**src/rtl/tmr_divider.sv**
```systemverilog
// tmr_divider: three-lane sign-magnitude fixed-point restoring divider whose outputs are bitwise 2-of-3 voted.
// Define TMR_FAULT_INJECT_EN to add inj_en/inj_lane ports that invert one lane's quotient bit.
module tmr_divider #(
  parameter int WIDTH     = 16,
  parameter int INT_BITS  = 6,
  parameter int FRAC_BITS = 10
) (
  input  logic             clk,
  input  logic             rst,
  input  logic             in_valid,
  output logic             in_ready,
  input  logic [WIDTH-1:0] a,
  input  logic [WIDTH-1:0] b,
  output logic             out_valid,
  input  logic             out_ready,
  output logic [WIDTH-1:0] result,
  output logic             invalid,
  output logic             ovf
`ifdef TMR_FAULT_INJECT_EN
  ,
  input  logic             inj_en,
  input  logic [1:0]       inj_lane
`endif
);
  localparam int M    = WIDTH - 1;
  localparam int ITER = M + FRAC_BITS;
  localparam int QW   = ITER + 1;
  localparam int CW   = $clog2(QW + 1);
  if (WIDTH != INT_BITS + FRAC_BITS) begin : g_bad_fmt
    $error("tmr_divider: WIDTH must equal INT_BITS+FRAC_BITS");
  end
  typedef enum logic [1:0] {IDLE, CALC, DONE} state_t;
  state_t state_q, state_d;
  logic [CW-1:0] cnt_q;
  logic [2:0][QW-1:0] quo_q, quo_d;
  logic [2:0][M-1:0] rem_q, rem_d, dvs_q, mag;
  logic [2:0][M:0] trial, diff;
  logic [2:0][WIDTH:0] lane;
  logic [2:0] sgn_q, ge, flip, sat;
  logic [WIDTH:0] vote;
  logic [WIDTH-1:0] result_q;
  logic invalid_q, ovf_q, accept, calc, last;
  assign accept = state_q == IDLE && in_valid;
  assign calc = state_q == CALC;
  assign last = calc && cnt_q == CW'(ITER);
`ifdef TMR_FAULT_INJECT_EN
  always_comb begin
    flip = '0;
    for (int l = 0; l < 3; l++) flip[l] = inj_en && inj_lane == 2'(l);
  end
`else
  assign flip = '0;
`endif
  // The dividend carries one leading zero bit, so a lane runs ITER+1 steps.
  always_comb begin
    state_d = accept ? CALC : last ? DONE : (state_q == DONE && out_ready) ? IDLE : state_q;
    for (int l = 0; l < 3; l++) begin
      trial[l] = {rem_q[l], quo_q[l][QW-1]};
      diff[l] = trial[l] - {1'b0, dvs_q[l]};
      ge[l] = trial[l] >= {1'b0, dvs_q[l]};
      quo_d[l] = accept ? {1'b0, a[M-1:0], {FRAC_BITS{1'b0}}} :
                 calc ? {quo_q[l][QW-2:0], ge[l] ^ flip[l]} : quo_q[l];
      rem_d[l] = accept ? '0 : calc ? (ge[l] ? diff[l][M-1:0] : trial[l][M-1:0]) : rem_q[l];
      sat[l] = dvs_q[l] == '0 || |quo_d[l][QW-1:M];
      mag[l] = sat[l] ? '1 : quo_d[l][M-1:0];
      lane[l] = {sat[l], sgn_q[l] & |mag[l], mag[l]};
    end
    vote = (lane[0] & lane[1]) | (lane[0] & lane[2]) | (lane[1] & lane[2]);
  end
  always_ff @(posedge clk) begin
    if (rst) begin
      state_q <= IDLE;
      cnt_q <= '0;
      quo_q <= '0;
      rem_q <= '0;
      dvs_q <= '0;
      sgn_q <= '0;
      result_q <= '0;
      invalid_q <= 1'b0;
      ovf_q <= 1'b0;
    end else begin
      state_q <= state_d;
      cnt_q <= calc ? cnt_q + 1'b1 : '0;
      quo_q <= quo_d;
      rem_q <= rem_d;
      if (accept) begin
        dvs_q <= {3{b[M-1:0]}};
        sgn_q <= {3{a[M] ^ b[M]}};
      end
      if (last) begin
        result_q <= vote[WIDTH-1:0];
        ovf_q <= vote[WIDTH];
        invalid_q <= lane[0] != lane[1] || lane[1] != lane[2];
      end
    end
  end
  assign in_ready = state_q == IDLE;
  assign out_valid = state_q == DONE;
  assign result = result_q;
  assign invalid = invalid_q;
  assign ovf = ovf_q;
endmodule

```
**config.mk**
```make
export PLATFORM = asap7
export DESIGN_NAME = tmr_divider
export DESIGN_NICKNAME = d
export VERILOG_FILES = /design/src/rtl/tmr_divider.sv
export SDC_FILE = /design/constraint.sdc
export NUM_CORES = 1
export LEC_CHECK = 0
export BUFFER_PORTS_ARGS = -buffer_cell BUFx4_ASAP7_75t_R
export CAP_MARGIN = 30
export CORE_AREA = 1.5 1.5 28.6 28.8
export CORNER = TC
export DETAILED_ROUTE_END_ITERATION = 12
export DIE_AREA = 0 0 30.1 30.3
export SETUP_SLACK_MARGIN = 40.0
export SLEW_MARGIN = 20
export SYNTH_ARGS = -nofsm -noshare
export SYNTH_HDL_FRONTEND = slang
export SYNTH_SLANG_ARGS = --single-unit
```
**constraint.sdc**
```tcl
# times in ps, capacitances in fF
create_clock -name clk -period 610 [get_ports clk]
set_input_delay 61 -clock clk [delete_from_list [all_inputs] [get_ports clk]]
set_output_delay 61 -clock clk [all_outputs]
set_load 2 [all_outputs]
```
== After elaboration in Yosys (flattened, before gate mapping) ==
Cells that the tools add are included.
Word-level totals
  register bits: 164
  bits in latches: 0
  bits in writable memories: 0
  memory bits (read-only): 0
  output and inout port bits: 20
  memories kept: 0
Cells by class
  add/subtract/negate cells: 4
  multiply operators: 0
  div/mod/pow operators: 0
  $lt $le $gt $ge: 3
  equality and inequality tests: 5
  shifts and indexed selects: 0
  multiplexer cells: 15
  bitwise gates (word level): 10
  reductions and logical operators: 19
Operators with widths (count)
  26-bit 2-to-1 mux: 6
  15-bit 2-to-1 mux: 6
  17-bit bitwise AND: 3
  16-bit by 15-bit greater-or-equal comparator with 1-bit output: 3
  15-bit OR reduction: 3
  15-bit subtractor: 3
  17-bit != test: 2
  17-bit bitwise OR: 2
  11-bit OR reduction: 3
  15-bit zero test: 1
  5-bit by 1-bit adder with 5-bit output (second input constant): 1
  5-bit == test (second input constant): 1
  1-bit logical OR: 4
  2-bit 2-to-1 mux: 2
  2-bit OR reduction: 2
  1-bit bitwise AND: 3
  1-bit logical AND: 3
  3-bit nonzero test: 1
  2-bit by 1-bit == test with 1-bit output (second input constant): 1
  2-bit == test (second input constant): 1
  2-bit zero test: 1
  2-bit nonzero test: 1
  1-bit 2-to-1 mux: 1
  1-bit NOT: 1
  1-bit XOR: 1

== Depth between registers and ports, before layout ==
Gate-level depths: netlist of run 1.
  depth in word-level cells: 11
  depth in mapped cells: 17
  gate-level depth less buffers: 17

== Worst setup path before layout of run 1 ==
No wires, ideal clock.
  path type: register -> register
  start point: reg dvs_q[0] (netlist name)
  end point: reg invalid_q (netlist: invalid)
  setup time: 6.8 ps
  arrival: 526.2 ps
  data required time: 603.2 ps
  slack: 77.0 ps
  stages on the path, launching flop included: 18
  clock period less this slack: 533.0 ps
  cells stage by stage: DFFHQNx1 INVx1 AND2x2 FAx1 INVx1 FAx1 INVx1 FAx1 MAJx2 MAJx2 AO21x1 AO21x1 AO21x1 AO21x1 AO21x1 OR5x1 AO211x2 OA211x2
Between the ends
  cells in the longest elaborated chain, start to end: 8
  elaborated cells between the ends (all ways): 25
RTL lines
  start: declaration: RTL line 36  | logic [2:0][M-1:0] rem_q, rem_d, dvs_q, mag;
  start signal: assignment: RTL line 87  | dvs_q <= {3{b[M-1:0]}};
  16-bit by 15-bit greater-or-equal comparator with 1-bit output: RTL line 60  | ge[l] = trial[l] >= {1'b0, dvs_q[l]};
  26-bit 2-to-1 mux: RTL line 62  | calc ? {quo_q[l][QW-2:0], ge[l] ^ flip[l]} : quo_q[l];
  26-bit 2-to-1 mux: RTL line 61  | quo_d[l] = accept ? {1'b0, a[M-1:0], {FRAC_BITS{1'b0}}} :
  15-bit 2-to-1 mux: RTL line 65  | mag[l] = sat[l] ? '1 : quo_d[l][M-1:0];
  15-bit OR reduction: RTL line 66  | lane[l] = {sat[l], sgn_q[l] & |mag[l], mag[l]};
  1-bit bitwise AND: RTL line 66
  17-bit != test: RTL line 93  | invalid_q <= lane[0] != lane[1] || lane[1] != lane[2];
  1-bit logical OR *: RTL line 93
  end signal: assignment: RTL line 93
  end: declaration: RTL line 42  | logic invalid_q, ovf_q, accept, calc, last;
Every way passes the cells marked *; elsewhere a longest branch is shown, timed or not.
A chain may end at the register's enable or synchronous reset.

== Worst setup path after layout of run 1 ==
  start point: reg state_q[1]
  end point: reg invalid_q (netlist: invalid)
Between the ends
  cells in the longest elaborated chain, start to end: 10
  elaborated cells between the ends (all ways): 28
RTL lines
  start: declaration: RTL line 33  | state_t state_q, state_d;
  start signal: assignment: RTL line 82  | state_q <= state_d;
  2-bit by 1-bit == test with 1-bit output / 2-bit zero test (equally long branches): RTL line 44, 43
  26-bit 2-to-1 mux / 1-bit logical AND (equally long branches): RTL line 62, 43
  26-bit 2-to-1 mux: RTL line 61
  11-bit OR reduction: RTL line 64  | sat[l] = dvs_q[l] == '0 || |quo_d[l][QW-1:M];
  1-bit logical OR: RTL line 64
  15-bit 2-to-1 mux: RTL line 65
  15-bit OR reduction: RTL line 66
  1-bit bitwise AND: RTL line 66
  17-bit != test: RTL line 93
  1-bit logical OR: RTL line 93
Several ways; a longest one is shown, not always the timed one.

==> flow_summary.toml, run 1 <==
[route]
ant_nets = 0
drt_wl_total_mm = 4.48
vias = 13600
drtIter0Drc = 343
vias_per_cell = 7.94
drc_errors = 0
wl_per_cell_um = 2.61
drt_first_pass_iters = 4

[logic_synthesis]
ys_async_sr_fraction = 0
synth_area_per_cell_um2 = 0.127
synth_xor_area_frac = 0.0733
synth_fa_ha_area_frac = 0.0369
synth.cell_area_um2 = 182
synth-compound-area-share = 0.301
syn_nets = 1478
ys_seq_area_frac = 0.263
synth_comb_area_leader = "compound AO/OA/AOI/OAI gates"
yosysWarnings = 1
synth-simple-area-share = 0.247
ys_types = 48
netlist_instances = 1433
yosys_most_used_dff = "DFFHQNx1"
ys_ff_latch = 164

[finish]
n_antenna_cell = 0
utilization = 0.272
finalNonFillerCells = 1718
fin_nets = 1499
areaGrowthSynthToFinish_pct = 9.35
final_cell_area_um2 = 198
num-fill-cells = 3190
drive_above_1_share = 0.396

[setup_path]
crit_path_max_incr_delay_ps = 83
cp-end-kind = "flip-flop"
crit_start = "state_q[1]"
crit_fanout = 27
crit_type = "flip-flop to flip-flop"
worstPathRequired_ps = 680
crit_slowest_cell = "DFFHQNx3"
critPathLaunchType = "flip-flop"
r2r_cells = 12
endpoint = "invalid"
r2r-start = "state_q[1]"
crit_chain = "BUFx6f, BUFx3, OR2x2, OA211x2, AND3x2, AO33x2, OA31x2, OR4x1, OR5x1, OR4x1, AO211x2, OA211x2"
r2r_setup_slack_ps = 47
cp.arrival_ps = 633
r2r-end = "invalid"

[floorplanning]
core-area_um2 = 730
die_h_um = 30.3
die_w_um = 30.1
ios = 56
die-area_um2 = 912
start_util = 0.249
row_count = 100

[placement]
place_hpwl_mm = 3.23
io_buffers = 55
place_area_um2 = 189
gp_congestion = 0.563
dpl.cell_count = 1675

[timing]
max_slew.worst_pin.slew_ps = 231
max_slew_margin = 0.279
post-route-min-period_ps = 563
slew_viol_final = 0
rsz0062_at_grt = "false"
setup_violations = 0
timing.fmax_ghz = 1.78
period_share = 0.923
timing.hold.ws_ps = 20.5
final_hold_viol_count = 0
tns_ps = 0
skew_ps = 7.12

[clocking]
root_buffer = "BUFx8"
htreeDepth = 4
path_clk_slew_ps = 13
cts_buffers = 17
cts.sinks = 164
cts_tree = "built"
clk_latency_ps = 82
clock_path_buffers = 2

[pwr]
power.internal_uw = 798
clkPwrFrac = 0.349
power.density_nw_per_um2 = 5830
leakage_nw = 178
peakVddDrop_v = 0.00243
p_sw_frac = 0.311
p_seq_frac = 0.315
p_switching_uw = 360
power_frac_comb = 0.337

[grt]
overflow = 0
first_global_vias = 12200
grt_max_degree = 67
grt_pass1_wl_mm = 6.82
track_usage = 0.0582

[hold_path]
hp-class = "primary input to flip-flop"
worstHoldPathCells = 2

[flow_run]
cap_violations = 0

[status]
status = "finished clean"
critical path: cells and delay by family (launching register included):
family          cells  cell delay [ps]
compound gates      5              176
flops               1               83
buf+inv             2               82
simple gates        5              197
registers in the layout (all words and copies together), names as in the netlist:
| register | cells |
|---|---|
| cnt_q | 5 |
| dvs_q | 15 |
| invalid | 1 |
| ovf | 1 |
| quo_q | 78 |
| rem_q | 45 |
| result | 16 |
| sgn_q | 1 |
| state_q | 2 |
through the flow:
step	worst slack (ps)	total power, mW
final	46.8	1.16
after global routing	39.6	1.19
after CTS	42.5	1.15
after detailed placement	29.6	0.754
after global placement	32.5	0.752
after floorplan	77.0	0.710
timing repair:
item,CTS,global route
hold buffers,0,0
setup buffers,1,10
gates resized for setup,6,7
setup endpoints to repair,5,5
pin swaps,0,7
power by group through the flow:
stage | clock, mW | sequential [mW] | combinational (mW)
2_1_floorplan | 0 | 0.370 | 0.340
3_3_place_gp | 0 | 0.373 | 0.379
3_5_place_dp | 0 | 0.373 | 0.381
4_1_cts | 0.407 | 0.364 | 0.383
5_1_grt | 0.418 | 0.365 | 0.406
6_report | 0.404 | 0.364 | 0.390
logic make-up after synthesis:
group / after synthesis
flops: 164
compound gates: 431
xor+xnor: 83
simple gates: 494
fa+ha+maj: 46
buf+inv: 215
per-layer routing:
| layer | up-vias | global-route usage | part of all wire | routed length [um] |
|---|---|---|---|---|
| M7 | - | 0 | 0 | 0 |
| M6 | 0 | 0 | 0 | 0 |
| M5 | 0 | 0.00952 | 0.018 | 79 |
| M4 | 82 | 0.0156 | 0.082 | 367 |
| M3 | 725 | 0.116 | 0.49 | 2200 |
| M2 | 7710 | 0.142 | 0.41 | 1830 |
| M1 | 5118 | - | - | - |
cell type report:
type / instances / area [um2] / share of cell area
clock buffers: 26 / 7.26 / 0.0366
clock inverters: 6 / 0.583 / 0.00294
inverters: 106 / 4.72 / 0.0238
multi-input cells: 1054 / 120 / 0.603
flip-flops and latches: 164 / 47.9 / 0.241
well taps: 251 / 7.32 / 0.0369
repair buffers: 111 / 11.1 / 0.0559
layout by cell type, fill, tap and decap left out, types with 6 or more instances in the layout:
cell type / count
OA31x2: 32
OR2x2: 51
BUFx16f: 16
AO22x1: 12
XNOR2x2: 71
OA211x2: 69
AOI22x1: 8
XOR2x2: 12
BUFx4: 55
AND3x1: 116
BUFx3: 48
AO21x1: 71
NAND2x1: 89
AO32x1: 8
OR4x1: 8
AND4x1: 28
OAI21x1: 38
AOI211x1: 15
AO221x1: 35
AND2x2: 55
MAJx2: 37
OR3x1: 29
DFFHQNx1: 162
FAx1: 9
BUFx10: 6
NOR2x1: 97
AOI21x1: 39
INVx1: 102
OA21x2: 74
AO31x2: 8
BUFx6f: 6
how the worst min path moves through the flow:
stage,start,end,slack (ps)
final,b[7],dvs_q[7],20
after global routing,b[7],dvs_q[7],16
after CTS,b[7],dvs_q[7],17
after detailed placement,result[1],result[1],58
after global placement,result[1],result[1],59
after floorplan,result[1],result[1],56
Yosys cell counts (3+ instances only):
library cell	count	area share
AOI21x1	39	0.025
AND3x1	117	0.056
AO21x1	74	0.036
XOR2x2	12	0.011
INVx1	104	0.025
AND4x1	29	0.016
BUFx12f	3	0.0043
BUFx4f	6	0.0039
OA21x2	74	0.042
AOI22x1	8	0.0064
AO32x1	8	0.0051
NAND2x1	90	0.043
DFFHQNx1	164	0.26
BUFx2	79	0.032
OR5x1	4	0.0026
AND5x1	5	0.0032
OA211x2	69	0.044
AOI211x1	15	0.014
OA31x2	32	0.039
AO222x2	3	0.0029
BUFx6f	7	0.0056
AO31x2	8	0.010
FAx1	9	0.010
MAJx2	37	0.027
OR3x1	29	0.014
AOI221x1	5	0.0056
OAI21x1	38	0.024
OR4x1	8	0.0045
OR2x2	51	0.025
AO22x1	12	0.0087
AND2x2	55	0.027
AO221x1	37	0.030
AO33x2	4	0.0032
NOR2x1	97	0.047
XNOR2x2	71	0.063
BUFx3	12	0.0058
No activity file was read; power rests on OpenSTA's default activity.
==> inputs of run 2 (changes only) <==
CORE_AREA = 1 1 28.1 28.3   (was 1.5 1.5 28.6 28.8)
DIE_AREA = 0 0 29.1 29.3   (was 0 0 30.1 30.3)
==> flow_summary.toml, run 2 (synthesized netlist as in run 1, its figures left out) <==
[route]
wl_per_cell_um = 2.58
drt_wl_total_mm = 4.44
drtIter0Drc = 327
vias = 13500
dr_wl_m3_mm = 2.16
drc_errors = 0
ant_nets = 0
drt_first_pass_iters = 4
wl_m2_mm = 1.79
wl_m4_um = 400
vias_per_cell = 7.89

[pwr]
total_power_mw = 1.13
power.density_nw_per_um2 = 5680
peakVddDrop_v = 0.00264
leakage_nw = 177

[grt]
top_usage_layer = "M2"
grtUsagem2 = 0.146
first_global_vias = 12000
grt_pass1_wl_mm = 6.71
track_usage = 0.0612
m4_usage = 0.0202
gr-usage-m3 = 0.122
grt_max_degree = 61
overflow = 0

[floorplanning]
start_util = 0.249
row_count = 100
core-area_um2 = 730
die_w_um = 29.1
die_h_um = 29.3
ios = 56
die-area_um2 = 853

[timing]
tns_ps = 0
slew_viol_final = 0
max_slew_margin = 0.427
setup_violations = 0
post-route-min-period_ps = 563
period_share = 0.923
timing.hold.ws_ps = 14.8
max_slew.worst_pin.slew_ps = 183
skew_ps = 8.34
timing.fmax_ghz = 1.78
rsz0062_at_grt = "false"
final.setup.worst_slack_ps = 46.9
final_hold_viol_count = 0

[hold_path]
hp-class = "primary input to flip-flop"

[finish]
seqCellArea_um2 = 47.9
final_common_cell = "DFFHQNx1"
fin_nets = 1499
num-fill-cells = 3215
finalNonFillerCells = 1718
areaGrowthSynthToFinish_pct = 9.18
largest_reg_flops = 78
drive_above_1_share = 0.399
top_register = "quo_q"
n_antenna_cell = 0
multiInputGateArea_um2 = 120
layout_common_cells = "DFFHQNx1 (162), AND3x1 (112), INVx1 (101)"

[clocking]
cts_hold_buf = 0
cts_tree = "built"
clk_latency_ps = 83
clock_path_buffers = 2
cts.sinks = 164
htreeDepth = 4
root_buffer = "BUFx8"
cts_buffers = 17
path_clk_slew_ps = 14

[placement]
dpl.cell_count = 1671
place_ws_ps = 26.5
io_buffers = 55
gp_congestion = 0.576
place_hpwl_mm = 3.24

[status]
status = "finished clean"

[setup_path]
cp-end-kind = "flip-flop"
crit_path_max_incr_delay_ps = 87
cp.arrival_ps = 634
crit_family = "simple AND/OR/NAND/NOR gates"
worstPathRequired_ps = 681
crit_slowest_cell = "DFFHQNx3"
critPathBufInv = 2
crit_fanout = 44
crit_type = "flip-flop to flip-flop"
critPathLaunchType = "flip-flop"
cpMostUsedCell = "OR4x1"
crit_chain = "BUFx6f, BUFx6f, OA21x2, OR4x1, OR4x2, OA211x2, OA21x2, OR4x1, OR5x1, OR4x1, AO211x2, OA211x2"

[flow_run]
cap_violations = 0
## run 2: cell types whose count changed in the layout (fill, tap and decap cells not counted), moves of 2 or more
cell     change
INVx4        +2
BUFx4f       +4
BUFx10       -3
BUFx12f      +2
BUFx6f       +2
AND3x1       -4
AND3x2       +4
BUFx3        -6
BUFx24       -2
## run 2: metrics by stage
stage          utilization  area [um2]
5_1_grt              0.271         198
3_3_place_gp         0.259         189
2_1_floorplan            -         182
3_5_place_dp         0.259         189
6_report             0.271         198
4_1_cts              0.269         196
## run 2: area by class of cell
type,count,area share
Multi-Input combinational cell,1054,0.604
Sequential cell,164,0.242
Timing Repair Buffer,111,0.0577
Tap cell,251,0.0369
Clock buffer,23,0.0314
Inverter,106,0.0241
Clock inverter,9,0.00405
## run 2: path summary, 6_finish.rpt
path / start / endpoint / slack, ps / cells after the start
setup / recovery: state_q[0] / invalid / 47 / 12
hold / removal: out_ready / state_q[1] / 15 / 3
setup reg to reg: state_q[0] / invalid / 47 / 12
hold reg to reg: result[1] / result[1] / 59 / 1
## run 2: power breakdown
group          total, mW  switching (mW)  internal [mW]
logic              0.393           0.196          0.197
clock network      0.369           0.148          0.220
registers          0.365          0.0187          0.346
## run 2: worst reg2reg max path: stages, from the launching register on
cell and delay (ps):
DFFHQNx3 87, BUFx6f 38, BUFx6f 43, OA21x2 36, OR4x1 40, OR4x2 59, OA211x2 40, OA21x2 24
OR4x1 37, OR5x1 51, OR4x1 40, AO211x2 24, OA211x2 34
## run 2: per-layer routing
layer / vias to the layer above / share of wire
M5: 0 / 0.020
M4: 97 / 0.090
M1: 5117 / -
M2: 7553 / 0.40
M6: 0 / 0
M3: 782 / 0.49
M7: - / 0
## run 2: timing repair
action | 4_1_cts | 5_1_grt
setup endpoints to repair | 4 | 6
pin swaps | 1 | 7
gates resized for setup | 7 | 23
setup buffers | 1 | 14
